`src/rtl/tdc_data_tx_if.sv`:
```
// Word handshake between a TDC hit source and the tdc_data_tx serializer.
interface tdc_data_tx_if;
  logic [31:0] DATA_IN;
  logic        DATA_VALID;
  logic        DATA_READY;

  modport master (output DATA_IN, output DATA_VALID, input DATA_READY);
  modport slave  (input DATA_IN, input DATA_VALID, output DATA_READY);
endinterface

```
`src/rtl/tdc_data_tx.sv`:
```
// Buffers 32-bit hit words in a small FIFO and sends each one as a framed,
// odd-parity serial frame on DATA_OUT (start, 32 data MSB first, parity, stop).
module tdc_data_tx #(
  parameter int CLK_DIV    = 10,
  parameter int STOP_BITS  = 1,
  parameter int FIFO_DEPTH = 4
) (
  input  logic                        CLK,
  input  logic                        RESETB,
  input  logic                        ENABLE,
  tdc_data_tx_if.slave                hit,
  output logic                        DATA_OUT,
  output logic                        BUSY,
  output logic [$clog2(FIFO_DEPTH):0] FIFO_COUNT
);
  localparam int AW = $clog2(FIFO_DEPTH);
  localparam int CW = AW + 1;

  typedef enum logic [2:0] {
    IDLE   = 3'd0,
    START  = 3'd1,
    DATA   = 3'd2,
    PARITY = 3'd3,
    STOP   = 3'd4
  } state_t;

  function automatic logic odd_parity(input logic [31:0] word);
    return ~^word;
  endfunction

  state_t        state_r, state_s;
  logic [7:0]    timer_r, timer_s;
  logic [4:0]    bit_r, bit_s;
  logic [1:0]    stop_r, stop_s;
  logic [31:0]   shift_r, shift_s;
  logic          parity_r, parity_s;
  logic [31:0]   mem_r [FIFO_DEPTH];
  logic [AW-1:0] wr_ptr_r, rd_ptr_r;
  logic [CW-1:0] count_r, count_s;
  logic          ready_r, data_out_r, busy_r;
  logic          push_s, pop_s, bit_end_s, start_ok_s, line_s, busy_s;
  logic [31:0]   head_s;

  // Next-state, bit timing, FIFO accounting and line level
  always_comb begin
    push_s     = hit.DATA_VALID & ready_r;
    head_s     = mem_r[rd_ptr_r];
    bit_end_s  = (timer_r == 8'(CLK_DIV - 1));
    start_ok_s = ENABLE & (count_r != CW'(0));
    state_s    = state_r;
    timer_s    = bit_end_s ? 8'd0 : timer_r + 8'd1;
    bit_s      = bit_r;
    stop_s     = stop_r;
    shift_s    = shift_r;
    parity_s   = parity_r;
    pop_s      = 1'b0;
    case (state_r)
      IDLE: begin
        timer_s = 8'd0;
        if (start_ok_s) begin
          pop_s    = 1'b1;
          state_s  = START;
          shift_s  = head_s;
          parity_s = odd_parity(head_s);
        end else begin
          state_s = IDLE;
        end
      end
      START: begin
        if (bit_end_s) begin
          state_s = DATA;
          bit_s   = 5'd31;
        end else begin
          state_s = START;
        end
      end
      DATA: begin
        if (bit_end_s) begin
          if (bit_r == 5'd0) begin
            state_s = PARITY;
          end else begin
            shift_s = {shift_r[30:0], 1'b0};
            bit_s   = bit_r - 5'd1;
          end
        end else begin
          state_s = DATA;
        end
      end
      PARITY: begin
        if (bit_end_s) begin
          state_s = STOP;
          stop_s  = 2'd0;
        end else begin
          state_s = PARITY;
        end
      end
      STOP: begin
        if (bit_end_s) begin
          if (stop_r == 2'(STOP_BITS - 1)) begin
            // Back-to-back frames: the next start bit follows the last stop bit directly
            if (start_ok_s) begin
              pop_s    = 1'b1;
              state_s  = START;
              shift_s  = head_s;
              parity_s = odd_parity(head_s);
            end else begin
              state_s = IDLE;
            end
          end else begin
            stop_s = stop_r + 2'd1;
          end
        end else begin
          state_s = STOP;
        end
      end
      default: begin
        state_s = IDLE;
        timer_s = 8'd0;
      end
    endcase

    case ({push_s, pop_s})
      2'b10:   count_s = count_r + CW'(1);
      2'b01:   count_s = count_r - CW'(1);
      default: count_s = count_r;
    endcase

    case (state_r)
      IDLE:    line_s = 1'b1;
      START:   line_s = 1'b0;
      DATA:    line_s = shift_r[31];
      PARITY:  line_s = parity_r;
      STOP:    line_s = 1'b1;
      default: line_s = 1'b1;
    endcase
    busy_s = (state_r != IDLE) | (count_r != CW'(0));
  end

  // Frame sequencer registers
  always_ff @(posedge CLK or negedge RESETB) begin
    if (!RESETB) begin
      state_r  <= IDLE;
      timer_r  <= 8'd0;
      bit_r    <= 5'd0;
      stop_r   <= 2'd0;
      shift_r  <= 32'd0;
      parity_r <= 1'b0;
    end else begin
      state_r  <= state_s;
      timer_r  <= timer_s;
      bit_r    <= bit_s;
      stop_r   <= stop_s;
      shift_r  <= shift_s;
      parity_r <= parity_s;
    end
  end

  // FIFO pointers, occupancy and ready flag
  always_ff @(posedge CLK or negedge RESETB) begin
    if (!RESETB) begin
      wr_ptr_r <= AW'(0);
      rd_ptr_r <= AW'(0);
      count_r  <= CW'(0);
      ready_r  <= 1'b0;
    end else begin
      if (push_s) wr_ptr_r <= wr_ptr_r + AW'(1);
      if (pop_s) rd_ptr_r <= rd_ptr_r + AW'(1);
      count_r <= count_s;
      ready_r <= (count_s != CW'(FIFO_DEPTH));
    end
  end

  // FIFO word storage
  always_ff @(posedge CLK or negedge RESETB) begin
    if (!RESETB) begin
      for (int i = 0; i < FIFO_DEPTH; i++) mem_r[i] <= 32'd0;
    end else if (push_s) begin
      mem_r[wr_ptr_r] <= hit.DATA_IN;
    end
  end

  // Line and status outputs, registered so the line never glitches
  always_ff @(posedge CLK or negedge RESETB) begin
    if (!RESETB) begin
      data_out_r <= 1'b1;
      busy_r     <= 1'b0;
    end else begin
      data_out_r <= line_s;
      busy_r     <= busy_s;
    end
  end

  assign DATA_OUT       = data_out_r;
  assign BUSY           = busy_r;
  assign FIFO_COUNT     = count_r;
  assign hit.DATA_READY = ready_r;
endmodule

```
`src/flat_wrapper.sv`:
```
// flat-port wrapper written by rule: the top's interface ports become plain ports
module tdc_data_tx_flat 
#(
  parameter int CLK_DIV    = 10,
  parameter int STOP_BITS  = 1,
  parameter int FIFO_DEPTH = 4
)
  (CLK, RESETB, ENABLE, DATA_OUT, BUSY, FIFO_COUNT, hit_DATA_IN, hit_DATA_VALID, hit_DATA_READY);
  tdc_data_tx_if hit_i ();
  input  logic CLK;
  input  logic RESETB;
  input  logic ENABLE;
  output logic DATA_OUT;
  output logic BUSY;
  output logic [$clog2(FIFO_DEPTH):0] FIFO_COUNT;
  input wire logic [$bits(hit_i.DATA_IN)-1:0] hit_DATA_IN;
  input wire logic [$bits(hit_i.DATA_VALID)-1:0] hit_DATA_VALID;
  output wire logic [$bits(hit_i.DATA_READY)-1:0] hit_DATA_READY;
  assign hit_i.DATA_IN = hit_DATA_IN;
  assign hit_i.DATA_VALID = hit_DATA_VALID;
  assign hit_DATA_READY = hit_i.DATA_READY;
  tdc_data_tx #(.CLK_DIV(CLK_DIV), .STOP_BITS(STOP_BITS), .FIFO_DEPTH(FIFO_DEPTH)) u_core (.CLK(CLK), .RESETB(RESETB), .ENABLE(ENABLE), .hit(hit_i), .DATA_OUT(DATA_OUT), .BUSY(BUSY), .FIFO_COUNT(FIFO_COUNT));
endmodule
```
`config.mk`:
```
export PLATFORM = asap7
export DESIGN_NAME = tdc_data_tx_flat
export DESIGN_NICKNAME = d
export VERILOG_FILES = /design/src/rtl/tdc_data_tx_if.sv /design/src/rtl/tdc_data_tx.sv /design/src/flat_wrapper.sv
export SDC_FILE = /design/constraint.sdc
export NUM_CORES = 1
export LEC_CHECK = 0
export CORE_UTILIZATION = 30
export CORNER = BC
export DETAILED_ROUTE_END_ITERATION = 8
export DONT_BUFFER_PORTS = 1
export PLACE_DENSITY = 0.52
export SLEW_MARGIN = 20
export SYNTH_ARGS = -nofsm -noshare
export SYNTH_HDL_FRONTEND = slang
export SYNTH_SLANG_ARGS = --single-unit
```
`constraint.sdc`:
```
# times in ps, capacitances in fF
create_clock -name CLK -period 310 [get_ports CLK]
set_input_delay 46.5 -clock CLK [delete_from_list [all_inputs] [get_ports CLK]]
set_output_delay 46.5 -clock CLK [all_outputs]
set_load 2 [all_outputs]
```
Word level (Yosys, flattened, before mapping)
Cells that the tools add are included.
Storage, ports and cells
  bits in registers: 189
  input port bits: 36
  output and inout bits: 6
  word-level logic and storage cells: 105
Operators by class
  equal/unequal tests: 17
  magnitude comparators: 3
  bitwise operators: 5
  add/sub/neg operators: 7
  multiplexer cells: 40
  reduce and logical (&&, ||, !) cells: 17
Operators by type and width (number)
  32-bit 2-to-1 mux: 8
  128-bit bitwise mux: 1
  32-bit case mux with 3 select lines: 1
  32-bit binary-select mux with 2-bit select: 1
  32-bit demux with 2-bit select: 1
  32-bit XNOR reduction: 1
  8-bit 2-to-1 mux: 2
  3-bit 2-to-1 mux: 5
  5-bit 2-to-1 mux: 3
  3-bit case mux with 5 select lines: 1
  2-bit by 1-bit != test with 1-bit output, second input constant: 5
  5-bit case mux with 2 select lines: 1
  3-bit != test, second input constant: 3
  3-bit nonzero test: 3
  8-bit by 1-bit adder with 8-bit output, second input constant: 1
  8-bit by 4-bit equality test with 1-bit output, second input constant: 1
  2-bit 2-to-1 mux: 4
  4-bit AND reduction: 2
  1-bit 2-to-1 mux: 7
  2-bit by 1-bit adder with 2-bit output, second input constant: 3
  3-bit by 2-bit equality test with 1-bit output, second input constant: 2
  3-bit greater-or-equal comparator, second input constant: 2
  2-bit inverter with 3-bit output: 2
  3-bit case mux with 2 select lines: 1
  23 further kinds: 28

Longest topological paths before layout
Gate-level depths: netlist of run 1.
  depth in word-level cells: 9
  mapped depth: 10
  depth with buffers taken out: 8

Worst setup path after synthesis of run 1
OpenSTA, ideal clock, no wires.
  kind: register to register
  start: reg u_core.rd_ptr_r[0]
  end: reg u_core.parity_r
  path buffers: 2
  setup slack: 48.1 ps
  cell stages (with the launch flop): 11
  data required time: 295.3 ps
  clock period less this slack: 261.9 ps
  arrival time: 247.2 ps
  cell sequence: DFFASRHQNx1 -> INVx3 -> BUFx6f -> BUFx3 -> AO211x2 -> AO211x2 -> AO211x2 -> AO211x2 -> AO211x2 -> AO211x2 -> AO31x2
Between the ends
  cells in the longest elaborated chain, start to end: 9
RTL lines
  start, declared: line tdc_data_tx.sv:38  | logic [AW-1:0] wr_ptr_r, rd_ptr_r;
  start signal, assigned: line tdc_data_tx.sv:167  | if (pop_s) rd_ptr_r <= rd_ptr_r + AW'(1);
  2-bit inverter with 3-bit output (implied by the code) *: line tdc_data_tx.sv:47  | head_s = mem_r[rd_ptr_r];
  32-bit binary-select mux with 2-bit select *: line tdc_data_tx.sv:47
  32-bit 2-to-1 mux (implied by the code) * (2 in a row): line tdc_data_tx.sv:47
  32-bit XNOR reduction *: line tdc_data_tx.sv:28  | return ~^word;
  1-bit 2-to-1 mux *: line tdc_data_tx.sv:60, tdc_data_tx.sv:101
  1-bit 2-to-1 mux: line tdc_data_tx.sv:99  | if (stop_r == 2'(STOP_BITS - 1)) begin
  1-bit 2-to-1 mux: line tdc_data_tx.sv:98  | if (bit_end_s) begin
  1-bit case mux with 2 select lines *: line tdc_data_tx.sv:57  | case (state_r)
  end signal, assigned: line tdc_data_tx.sv:154  | parity_r <= parity_s;
  end, declared: line tdc_data_tx.sv:36  | logic parity_r, parity_s;
Every way passes the cells marked *; elsewhere a longest branch is shown, timed or not. The select of a mux whose other input is x is not followed.
A chain may end at the register's enable or synchronous reset.

Final worst setup path of run 1
Same ends and word-level chain as after synthesis.

==> results.md, run 1 <==
* OA211x2_ASAP7_75t_R — Worst path most repeated cell
* 32 — library cells used by synthesis
* 22.77 ps — post-placement worst setup slack
* 0 — count of endpoints failing hold in the final timing report
* 2 — buffers plus inverters on the worst setup path
* 189 — clock sinks
* finished, final reports clean — status
* 1.237 ps — tightest hold margin
* 10610 — vias in the first global route
* BUFx8_ASAP7_75t_R — root cell of the clock tree
* 30.39% — initial cell density of the core
* 94.92 nW — Static Leakage
* 5643 microns — first-pass GRT wire length
* 594.4 sq um — core area
* primary input to async pin — type of the worst min-delay path
* 353 ps — Worst Path Arrival
* register — launching element type of the critical path
* 3558 microns — total detailed-routing wirelength
* 14.13% — growth of design area from synthesis to finish
* 42 — number of I/O pins
* M5 — top routing layer in use
* register to register — worst setup path category
* 0 ps — total negative slack for setup checks
* 39.67% — sequential cell area fraction in the yosys report
* 2717 — fill cell instance count of the final layout
* 6.297% — overall fraction of global-route tracks in use
* 95.68% — crit share post-route
* 13.40 ps — smallest setup slack after layout
* 53 ps — CP max stage delay
* 366 ps — data required time of the worst path
* 0 — number of diodes
* DFFASRHQNx1_ASAP7_75t_R, AO211x2_ASAP7_75t_R, AOI211x1_ASAP7_75t_R — leading cell types by total area after synthesis
* 7.425 — DR vias/cell
* 39.67% — top cell type's share of synthesized area
* 0 — fin. max-slew vios
* 704.2 sq um — Die ar.
* done — TritonCTS clock tree
* 26.54 microns — die width
* 4 — total iterations of the first detailed-routing run
* 211 — violation count after the first detailed-route iteration
* 1749 microns — M3 WL post-DR
* 0 — global route total overflow
* 0 — final setup violation count
* 12 ps — clock-pin slew on the worst setup and hold paths
* register — critical path endpoint category
* 1 — synthesis warning total
* 90 — floorplan row count
* 296.6 ps — Period minus WS final
* false — RSZ-0062 raised after global routing
* 1099 — Syn Inst Count
* DFFASRHQNx1_ASAP7_75t_R — Yosys top cell by area
* 2.307 microns — average wire length per cell after detail routing
* DFFASRHQNx1_ASAP7_75t_R — Slowest cell on crit path
* 1385 — NumNets Final
* 45.54% — max_slew headroom
* 180.6 sq um — netlist area before placement
* 17 — total clock buffers created by CTS
* 0.5476 — RePlAce Congestion
* 3.372 GHz — highest achievable clock rate
* 0 — max-cap viol count
* 9.936 mV — VDD IR-drop max
* 171 microns — M4 Routed Length
* INVx3 > BUFx6f > AOI211x1 > OA211x2 > OA211x2 > OA211x2 > OA211x2 > AO211x2 > AO31x2 — Critical Path, Cell by Cell
* 1574 microns — M2 Routed Length
* 166 — maximum number of pins on one net before global-route repair
* 189 — number of synthesized register bits
* 0 — remaining antenna violation count after routing
* 4 — H-tree depth
* 34.68% — Post-Route Utilization
* 0 — Port Buf Inserts
* 0 — number of DRC violations after detailed routing
* 2428 microns — DP Wirelength
* 31 — crit path max fanout
* 6.364 ps — worst clock skew
* 36640 nW/um^2 — power density normalized to cell area
* 0.1643 sq um — average cell area after synthesis
* 11450 — DR vias
* 174.3 ps — slew of the pin with the lowest slew margin
* 2 — Max Root-Sink Buffers
* 64 ps — clock latency on the worst-skew pair
* 35.98% — share of cells above drive strength 1
* 26.54 microns — Die Y-Extent
* compound AO/OA/AOI/OAI gates — Worst path top cell family by delay
[state kept, by name, indices dropped and copies added (netlist names), 2 cells and up]
signal and cells:
u_core.FIFO_COUNT 3, u_core.bit_r 5, u_core.mem_r 128, u_core.rd_ptr_r 2
u_core.shift_r 32, u_core.state_r 3, u_core.stop_r 2, u_core.timer_r 8
u_core.wr_ptr_r 2
[cells in the final DEF, fill, tap and decap left out, types with 9 or more instances in the layout]
cell	count
DFFASRHQNx1_ASAP7_75t_R	189
TIEHIx1_ASAP7_75t_R	189
AO211x2_ASAP7_75t_R	126
AO21x1_ASAP7_75t_R	98
NOR2x1_ASAP7_75t_R	98
BUFx2_ASAP7_75t_R	92
NAND2x1_ASAP7_75t_R	78
AND2x2_ASAP7_75t_R	68
AOI21x1_ASAP7_75t_R	67
AOI211x1_ASAP7_75t_R	64
OA211x2_ASAP7_75t_R	61
OA21x2_ASAP7_75t_R	47
OR3x1_ASAP7_75t_R	42
INVx1_ASAP7_75t_R	20
BUFx16f_ASAP7_75t_R	18
BUFx6f_ASAP7_75t_R	18
AND3x1_ASAP7_75t_R	13
BUFx3_ASAP7_75t_R	10
XNOR2x2_ASAP7_75t_R	9
AND2x4_ASAP7_75t_R	9
[metal layers]
metal  vias to the layer above  global-route usage [%]
M7                           -                       0
M6                           0                       0
M4                          39                   1.743
M1                        4320                       -
M5                           0                   1.363
M3                         320                   12.60
M2                        6770                   15.00
[metrics by stage]
step	total power [W]	instance area [sq um]	instances
floorplan	0.006064	188.8	1287
global placement	0.006449	191.3	1416
detailed placement	0.006470	191.3	1416
CTS	0.007590	205.3	1537
global route	0.007848	206.1	1542
finish	0.007553	206.1	1542
[power by group]
part           internal, W  leakage [nW]  switching, W
logic              0.00237          65.9       0.00217
clock network     0.000557          6.72      0.000424
registers          0.00157          22.3      0.000456
total              0.00450          94.9       0.00305
[worst paths after layout]
check / startpoint / cells after the start / slack, ps / endpoint
min in group CLK: hit_DATA_IN[1] / 2 / 5 / u_core.mem_r[33]$_DFFE_PN0P_
min reg2reg: u_core.shift_r[31]$_DFFE_PN0P_ / 1 / 40 / u_core.shift_r[31]$_DFFE_PN0P_
max in group asynchronous: RESETB / 3 / 215 / u_core.mem_r[43]$_DFFE_PN0P_
max: u_core.rd_ptr_r[0]$_DFFE_PN0P_ / 9 / 13 / u_core.parity_r$_DFFE_PN0P_
min: RESETB / 1 / 1 / u_core.DATA_OUT$_DFF_PN1_
max reg2reg: u_core.rd_ptr_r[0]$_DFFE_PN0P_ / 9 / 13 / u_core.parity_r$_DFFE_PN0P_
[kinds of logic after synthesis]
kind of cell           share of synthesized area (%)
XOR/XNOR                                       1.154
flip-flops                                     39.67
buffers and inverters                          4.335
AND/OR/NAND/NOR                                16.08
AO/OA/AOI/OAI                                  38.74
other                                        0.02422
[repair_timing]
item	4_1_cts	5_1_grt
hold buffers	89	3
setup buffers	0	0
endpoints found under the setup margin	0	0
hold endpoints to repair	293	17
[cells in the mapped netlist, drive strengths merged]
cell type / count
DFFASRHQN: 189
AO211: 126
AO21: 98
NOR2: 98
BUF: 80
NAND2: 78
AND2: 77
AOI21: 67
AOI211: 64
OA211: 61
OA21: 47
OR3: 43
INV: 22
AND3: 14
XNOR2: 9
AND4: 6
OAI21: 4
XOR2: 4
OR2: 3
AO32: 2
OR4: 2
AO221: 1
AO31: 1
NAND3: 1
NOR3: 1
TIEHI: 1
[cell type report]
type,count,area (sq um),area share (%)
clock buffers,20,5.730,2.780
clock inverters,12,1.677,0.8134
inverters,22,1.006,0.4880
multi-input cells,807,101.2,49.08
flip-flops and latches,189,71.65,34.76
well taps,180,5.249,2.546
tie cells,189,8.267,4.010
repair buffers,123,11.39,5.524
(Power assumes the default switching activity.)
==> inputs of run 2 (changes only) <==
--- a/config.mk
+++ b/config.mk
@@ -5,11 +5,12 @@
 export SDC_FILE = /design/constraint.sdc
 export NUM_CORES = 1
 export LEC_CHECK = 0
-export CORE_UTILIZATION = 30
+export ABC_CLOCK_PERIOD_IN_PS = 310
+export CORE_UTILIZATION = 52
 export CORNER = BC
 export DETAILED_ROUTE_END_ITERATION = 8
 export DONT_BUFFER_PORTS = 1
-export PLACE_DENSITY = 0.52
+export PLACE_DENSITY = 0.76
 export SLEW_MARGIN = 20
 export SYNTH_ARGS = -nofsm -noshare
 export SYNTH_HDL_FRONTEND = slang
==> run 2 against run 1 <==
Die area fell by 40%. Highest routed layer unchanged. Clock skew shrank 0.45 ps. Fmax is 1.4% higher. Critical endpoint unchanged.
==> results.md, run 2 (same netlist as run 1, synthesis figures left out) <==
* finished, final reports clean — status, unchanged
* 10320 — vias in the first global route, was 10610
* DFFASRHQNx1_ASAP7_75t_R — Slowest cell on crit path, unchanged
* 5.224 ps — tightest hold margin, was 1.237 ps
* 13.23 mV — VDD IR-drop max, was 9.936 mV
* 51 ps — CP max stage delay, was 53 ps
* 1388 — NumNets Final, was 1385
* 0 — post-CTS setup buffer count, unchanged
* 0 — count of endpoints failing hold in the final timing report, unchanged
* 3.418 GHz — highest achievable clock rate, was 3.372 GHz
* 0 — fin. max-slew vios, unchanged
* 0 — number of DRC violations after detailed routing, unchanged
* 92.24 nW — Static Leakage, was 94.92 nW
* 203.3 sq um — final instance area, was 206.1 sq um
* 341.1 sq um — core area, was 594.4 sq um
* 59.61% — Post-Route Utilization, was 34.68%
* 0 — final setup violation count, unchanged
* 0.007291 W — final total power, was 0.007553 W
* 14 ps — clock-pin slew on the worst setup and hold paths, was 12 ps
* 94.38% — crit share post-route, was 95.68%
* 50.69% — max_slew headroom, was 45.54%
* 190 — maximum number of pins on one net before global-route repair, was 166
* 292.6 ps — Period minus WS final, was 296.6 ps
* 36.12% — share of cells above drive strength 1, was 35.98%
* BUFx6f > AND2x2 > AOI211x1 > AO211x2 > AO211x2 > AO211x2 > AO211x2 > AO211x2 > AO31x2 — Critical Path, Cell by Cell, was INVx3 > BUFx6f > AOI211x1 > OA211x2 > OA211x2 > OA211x2 > OA211x2 > AO211x2 > AO31x2
* 0 — number of diodes, unchanged
* u_core.mem_r x128, u_core.shift_r x32, u_core.timer_r x8 — Regs by FF count, unchanged
* 7.636 — DR vias/cell, was 7.425
* 0 — global route total overflow, unchanged
* 2087 microns — DP Wirelength, was 2428 microns
* u_core.rd_ptr_r[0]$_DFFE_PN0P_ — Critical Path Start, unchanged
* done — TritonCTS clock tree, unchanged
* 0 ps — total negative slack for setup checks, unchanged
* 2 — Max Root-Sink Buffers, unchanged
* 20.64 microns — die width, was 26.54 microns
* 52.96% — initial cell density of the core, was 30.39%
* 20.64 microns — Die Y-Extent, was 26.54 microns
* 35860 nW/um^2 — power density normalized to cell area, was 36640 nW/um^2
* 12.57% — growth of design area from synthesis to finish, was 14.13%
* 0 — Port Buf Inserts, unchanged
* 343 ps — Worst Path Arrival, was 353 ps
* 65 — crit path max fanout, was 31
* 4 — H-tree depth, unchanged
* u_core.parity_r$_DFFE_PN0P_ — last element of the critical path, unchanged
* 11460 — DR vias, was 11450
* 157.8 ps — slew of the pin with the lowest slew margin, was 174.3 ps
* 0 — remaining antenna violation count after routing, unchanged
* 217 — violation count after the first detailed-route iteration, was 211
* 5.912 ps — worst clock skew, was 6.364 ps
* 8.957% — overall fraction of global-route tracks in use, was 6.297%
* u_core.mem_r — register ranked first by flip-flop count, unchanged
* 17 — total clock buffers created by CTS, unchanged
* false — RSZ-0062 raised after global routing, unchanged
* 68 — floorplan row count, was 90
* 97 — number of buffers inserted by hold repair at cts, was 89
* 9 — r2r worst-path depth, unchanged
* register — launching element type of the critical path, unchanged
* 42 — number of I/O pins, unchanged
* 5073 microns — first-pass GRT wire length, was 5643 microns
* 0.5979 — RePlAce Congestion, was 0.5476
* 9 — CP Depth, unchanged
* 189 — clock sinks, unchanged
* register to register — worst setup path category, unchanged
* 128 — max reg flops, unchanged
* 0 — max-cap viol count, unchanged
* 4 — total iterations of the first detailed-routing run, unchanged
* u_core.parity_r$_DFFE_PN0P_ — end of the worst register-to-register path, unchanged
* BUFx4_ASAP7_75t_R — root cell of the clock tree, was BUFx8_ASAP7_75t_R
* AO211x2_ASAP7_75t_R — Worst path most repeated cell, was OA211x2_ASAP7_75t_R
* 67 ps — clock latency on the worst-skew pair, was 64 ps
* u_core.rd_ptr_r[0]$_DFFE_PN0P_ — reg-to-reg critical path startpoint, unchanged
* primary input to register — type of the worst min-delay path, was primary input to async pin
* register — critical path endpoint category, unchanged
* DFFASRHQNx1_ASAP7_75t_R, TIEHIx1_ASAP7_75t_R, AO211x2_ASAP7_75t_R — commonest cells after routing, fill and taps aside, unchanged
* 188.9 sq um — Post-DP Area, was 191.3 sq um
* 1 — buffers plus inverters on the worst setup path, was 2
* compound AO/OA/AOI/OAI gates — Worst path top cell family by delay, unchanged
* 425.9 sq um — Die ar., was 704.2 sq um
* 361 ps — data required time of the worst path, was 366 ps
* 2.082 microns — average wire length per cell after detail routing, was 2.307 microns
* 17 ps — worst-case register-to-register setup slack, was 13 ps
* 3125 microns — total detailed-routing wirelength, was 3558 microns
-- run 2: stage by stage --
stage,worst slack (ps),instances
global placement,26.61,1366
floorplan,48.05,1287
finish,17.42,1501
detailed placement,26.51,1366
CTS,22.54,1495
global route,10.96,1501
-- run 2: how the worst min path moves through the flow --
stage	start	end	slack, ps	cells after the start
final	hit_DATA_VALID	u_core.wr_ptr_r[0]$_DFFE_PN0P_	5	2
after global routing	hit_DATA_VALID	u_core.wr_ptr_r[0]$_DFFE_PN0P_	1	2
after CTS	hit_DATA_VALID	u_core.wr_ptr_r[0]$_DFFE_PN0P_	2	2
after detailed placement	u_core.shift_r[31]$_DFFE_PN0P_	u_core.shift_r[31]$_DFFE_PN0P_	40	1
after global placement	u_core.shift_r[31]$_DFFE_PN0P_	u_core.shift_r[31]$_DFFE_PN0P_	39	1
after floorplan	RESETB	u_core.DATA_OUT$_DFF_PN1_	21	0
-- run 2: final cells by class --
type | instances | area [sq um]
multi-input combinational | 807 | 101.2
inverter | 22 | 1.006
clock inverter | 13 | 2.654
clock buffer | 19 | 3.674
sequential | 189 | 71.65
tie | 189 | 8.267
tap | 136 | 3.966
fill | 1613 | 137.7
timing repair buffer | 126 | 10.94
-- run 2: worst register-to-register path, stage by stage, from the launching register on --
cell                     delay [ps]
DFFASRHQNx1_ASAP7_75t_R          51
BUFx6f_ASAP7_75t_R               34
AND2x2_ASAP7_75t_R               43
AOI211x1_ASAP7_75t_R             17
AO211x2_ASAP7_75t_R              28
AO211x2_ASAP7_75t_R              22
AO211x2_ASAP7_75t_R              24
AO211x2_ASAP7_75t_R              23
AO211x2_ASAP7_75t_R              20
AO31x2_ASAP7_75t_R               15
-- run 2: where the power goes --
part	internal, W	switching, W
Combinational	0.00234	0.00216
Sequential	0.00157	0.000455
Clock	0.000367	0.000393
-- run 2: layer usage --
layer | global-route usage (%) | up-vias | routed length [microns]
M7 | 0 | - | 0
M6 | 0 | 0 | 0
M5 | 1.901 | 0 | 55
M4 | 2.124 | 52 | 228
M3 | 18.41 | 507 | 1634
M2 | 21.31 | 6576 | 1207
M1 | - | 4326 | -
==> inputs of run 3 (changes only) <==
==> constraint.sdc (replaced) <==
# times in ps, capacitances in fF
create_clock -name CLK -period 310 [get_ports CLK]
set_input_delay 31 -clock CLK [delete_from_list [all_inputs] [get_ports CLK]]
set_output_delay 31 -clock CLK [all_outputs]
set_load 2 [all_outputs]
==> run 3 against run 2 <==
Die area is the same. Utilization grew 1.3 points. Total power grew 0.44%. Critical path type unchanged. Largest cell class unchanged.
==> results.md, run 3 (same netlist as run 1, synthesis figures left out) <==
* finished, final reports clean — status, unchanged
* 0 — final setup violation count, unchanged
* 3.614 ps — tightest hold margin, was 5.224 ps
* 0 ps — total negative slack for setup checks, unchanged
* DFFASRHQNx1_ASAP7_75t_R, TIEHIx1_ASAP7_75t_R, BUFx2_ASAP7_75t_R — commonest cells after routing, fill and taps aside, was DFFASRHQNx1_ASAP7_75t_R, TIEHIx1_ASAP7_75t_R, AO211x2_ASAP7_75t_R
* 235 microns — M4 Routed Length, was 228 microns
* 3212 microns — total detailed-routing wirelength, was 3125 microns
* DFFASRHQNx1_ASAP7_75t_R — Slowest cell on crit path, unchanged
* 51 ps — CP max stage delay, about the same
* 10660 — vias in the first global route, was 10320
* register to register — worst setup path category, unchanged
* 20.64 microns — Die Y-Extent, unchanged
* 9 — CP Depth, unchanged
* 0 — remaining antenna violation count after routing, unchanged
* u_core.mem_r x128, u_core.shift_r x32, u_core.timer_r x8 — Regs by FF count, unchanged
* 0 — global route total overflow, unchanged
* 15 ps — clock-pin slew on the worst setup and hold paths, was 14 ps
* 20.64 microns — die width, unchanged
* 0 — count of endpoints failing hold in the final timing report, unchanged
* 17.34 ps — smallest setup slack after layout, was 17.42 ps
* 9 — r2r worst-path depth, unchanged
* false — RSZ-0062 raised after global routing, unchanged
* 2087 microns — DP Wirelength, unchanged
* 2 — buffers plus inverters on the worst setup path, was 1
* hit_DATA_IN[21] — startpoint of the lowest-slack hold path, was hit_DATA_VALID
* BUFx4_ASAP7_75t_R — root cell of the clock tree, unchanged
* 11860 — DR vias, was 11460
* 0.007323 W — final total power, was 0.007291 W
* 4 — hold path cells, was 2
* u_core.parity_r$_DFFE_PN0P_ — end of the worst register-to-register path, unchanged
* 26.51 ps — post-placement worst setup slack, unchanged
* 9.231% — overall fraction of global-route tracks in use, was 8.957%
* 40 — crit path max fanout, was 65
* 0 — fin. max-slew vios, unchanged
* 4 — total iterations of the first detailed-routing run, unchanged
* 228 — violation count after the first detailed-route iteration, was 217
* 0 — max-cap viol count, unchanged
* 353 ps — Worst Path Arrival, was 343 ps
* 0 — number of DRC violations after detailed routing, unchanged
* register — launching element type of the critical path, unchanged
* 128 — max reg flops, unchanged
* 38.94% — share of cells above drive strength 1, was 36.12%
* 371 ps — data required time of the worst path, was 361 ps
* u_core.mem_r[21]$_DFFE_PN0P_ — Hold EP, was u_core.wr_ptr_r[0]$_DFFE_PN0P_
* 2.054 microns — average wire length per cell after detail routing, was 2.082 microns
* 190 — maximum number of pins on one net before global-route repair, unchanged
* 0 — number of diodes, unchanged
* 35220 nW/um^2 — power density normalized to cell area, was 35860 nW/um^2
* 292.7 ps — Period minus WS final, was 292.6 ps
* 13.22 mV — VDD IR-drop max, was 13.23 mV
* 15.11% — growth of design area from synthesis to finish, was 12.57%
* 4 — H-tree depth, unchanged
* 42 — number of I/O pins, unchanged
* 341.1 sq um — core area, unchanged
* INVx3 > BUFx6f > AOI211x1 > OA211x2 > AO211x2 > OA211x2 > OA211x2 > AO211x2 > AO31x2 — Critical Path, Cell by Cell, was BUFx6f > AND2x2 > AOI211x1 > AO211x2 > AO211x2 > AO211x2 > AO211x2 > AO211x2 > AO31x2
* compound AO/OA/AOI/OAI gates — Worst path top cell family by delay, unchanged
* 53.16% — max_slew headroom, was 50.69%
* 67 ps — clock latency on the worst-skew pair, about the same
* register — critical path endpoint category, unchanged
* 7.582 — DR vias/cell, was 7.636
* 425.9 sq um — Die ar., unchanged
* primary input to register — type of the worst min-delay path, unchanged
* 149.9 ps — slew of the pin with the lowest slew margin, was 157.8 ps
* u_core.rd_ptr_r[0]$_DFFE_PN0P_ — reg-to-reg critical path startpoint, unchanged
* 1235 microns — M2 Routed Length, was 1207 microns
* 17 ps — worst-case register-to-register setup slack, about the same
* 5.607 ps — worst clock skew, was 5.912 ps
* 94.41% — crit share post-route, was 94.38%
* u_core.mem_r — register ranked first by flip-flop count, unchanged
* 1679 microns — M3 WL post-DR, was 1634 microns
* 1594 — fill cell instance count of the final layout, was 1613
* 17 — total clock buffers created by CTS, unchanged
* 0 — post-CTS setup buffer count, unchanged
* 5235 microns — first-pass GRT wire length, was 5073 microns
* done — TritonCTS clock tree, unchanged
* 1451 — NumNets Final, was 1388
* 0 — Port Buf Inserts, unchanged
* 0.5979 — RePlAce Congestion, unchanged
* 159 — number of buffers inserted by hold repair at cts, was 97
* 2 — Max Root-Sink Buffers, unchanged
* 189 — clock sinks, unchanged
* 68 — floorplan row count, unchanged
* 3.417 GHz — highest achievable clock rate, was 3.418 GHz
* OA211x2_ASAP7_75t_R — Worst path most repeated cell, was AO211x2_ASAP7_75t_R
* 95.01 nW — Static Leakage, was 92.24 nW
* 52.96% — initial cell density of the core, unchanged
[run 3: changes by cell type in the layout (fill, tap and decap cells not counted)]
cell	previous run	this run
BUFx2_ASAP7_75t_R	101	164
[run 3: worst max-delay path by stage]
| stage | start | slack (ps) | endpoint |
|---|---|---|---|
| floorplan | u_core.rd_ptr_r[0]$_DFFE_PN0P_ | 48 | u_core.parity_r$_DFFE_PN0P_ |
| detailed placement | u_core.rd_ptr_r[0]$_DFFE_PN0P_ | 27 | u_core.parity_r$_DFFE_PN0P_ |
| global route | u_core.rd_ptr_r[0]$_DFFE_PN0P_ | 12 | u_core.parity_r$_DFFE_PN0P_ |
| global placement | u_core.rd_ptr_r[0]$_DFFE_PN0P_ | 27 | u_core.parity_r$_DFFE_PN0P_ |
| CTS | u_core.rd_ptr_r[0]$_DFFE_PN0P_ | 23 | u_core.parity_r$_DFFE_PN0P_ |
| finish | u_core.rd_ptr_r[0]$_DFFE_PN0P_ | 17 | u_core.parity_r$_DFFE_PN0P_ |
[run 3: metal layers]
layer	part of all wire (%)	vias to the layer above	track usage (%)
M7	0	-	0
M6	0	0	0
M5	1.9	0	1.882
M4	7.3	56	2.088
M3	52	581	19.26
M2	38	6769	21.78
M1	-	4452	-
[run 3: layout make-up]
cell class	instances	area (sq um)	area share [%]
Clock buffer	19	3.674	1.767
Multi-Input combinational cell	807	101.2	48.66
Inverter	22	1.006	0.4839
Tap cell	136	3.966	1.907
Tie cell	189	8.267	3.976
Sequential cell	189	71.65	34.46
Timing Repair Buffer	189	15.53	7.468
Clock inverter	13	2.654	1.276
[run 3: worst min-delay path, stage by stage]
cell and delay, ps:
BUFx2_ASAP7_75t_R 11, BUFx2_ASAP7_75t_R 13, AO21x1_ASAP7_75t_R 14, BUFx2_ASAP7_75t_R 12
[run 3: per-stage QoR]
step / util, % / cells / cell area (sq um)
after floorplan: - / 1287 / 188.8
after global placement: 55.38 / 1366 / 188.9
after detailed placement: 55.38 / 1366 / 188.9
after CTS: 60.67 / 1557 / 206.9
after global routing: 60.96 / 1564 / 207.9
final: 60.96 / 1564 / 207.9
[run 3: power breakdown]
group | switching, W | internal (W)
combinational | 0.00217 | 0.00236
clock | 0.000393 | 0.000367
sequential | 0.000456 | 0.00157
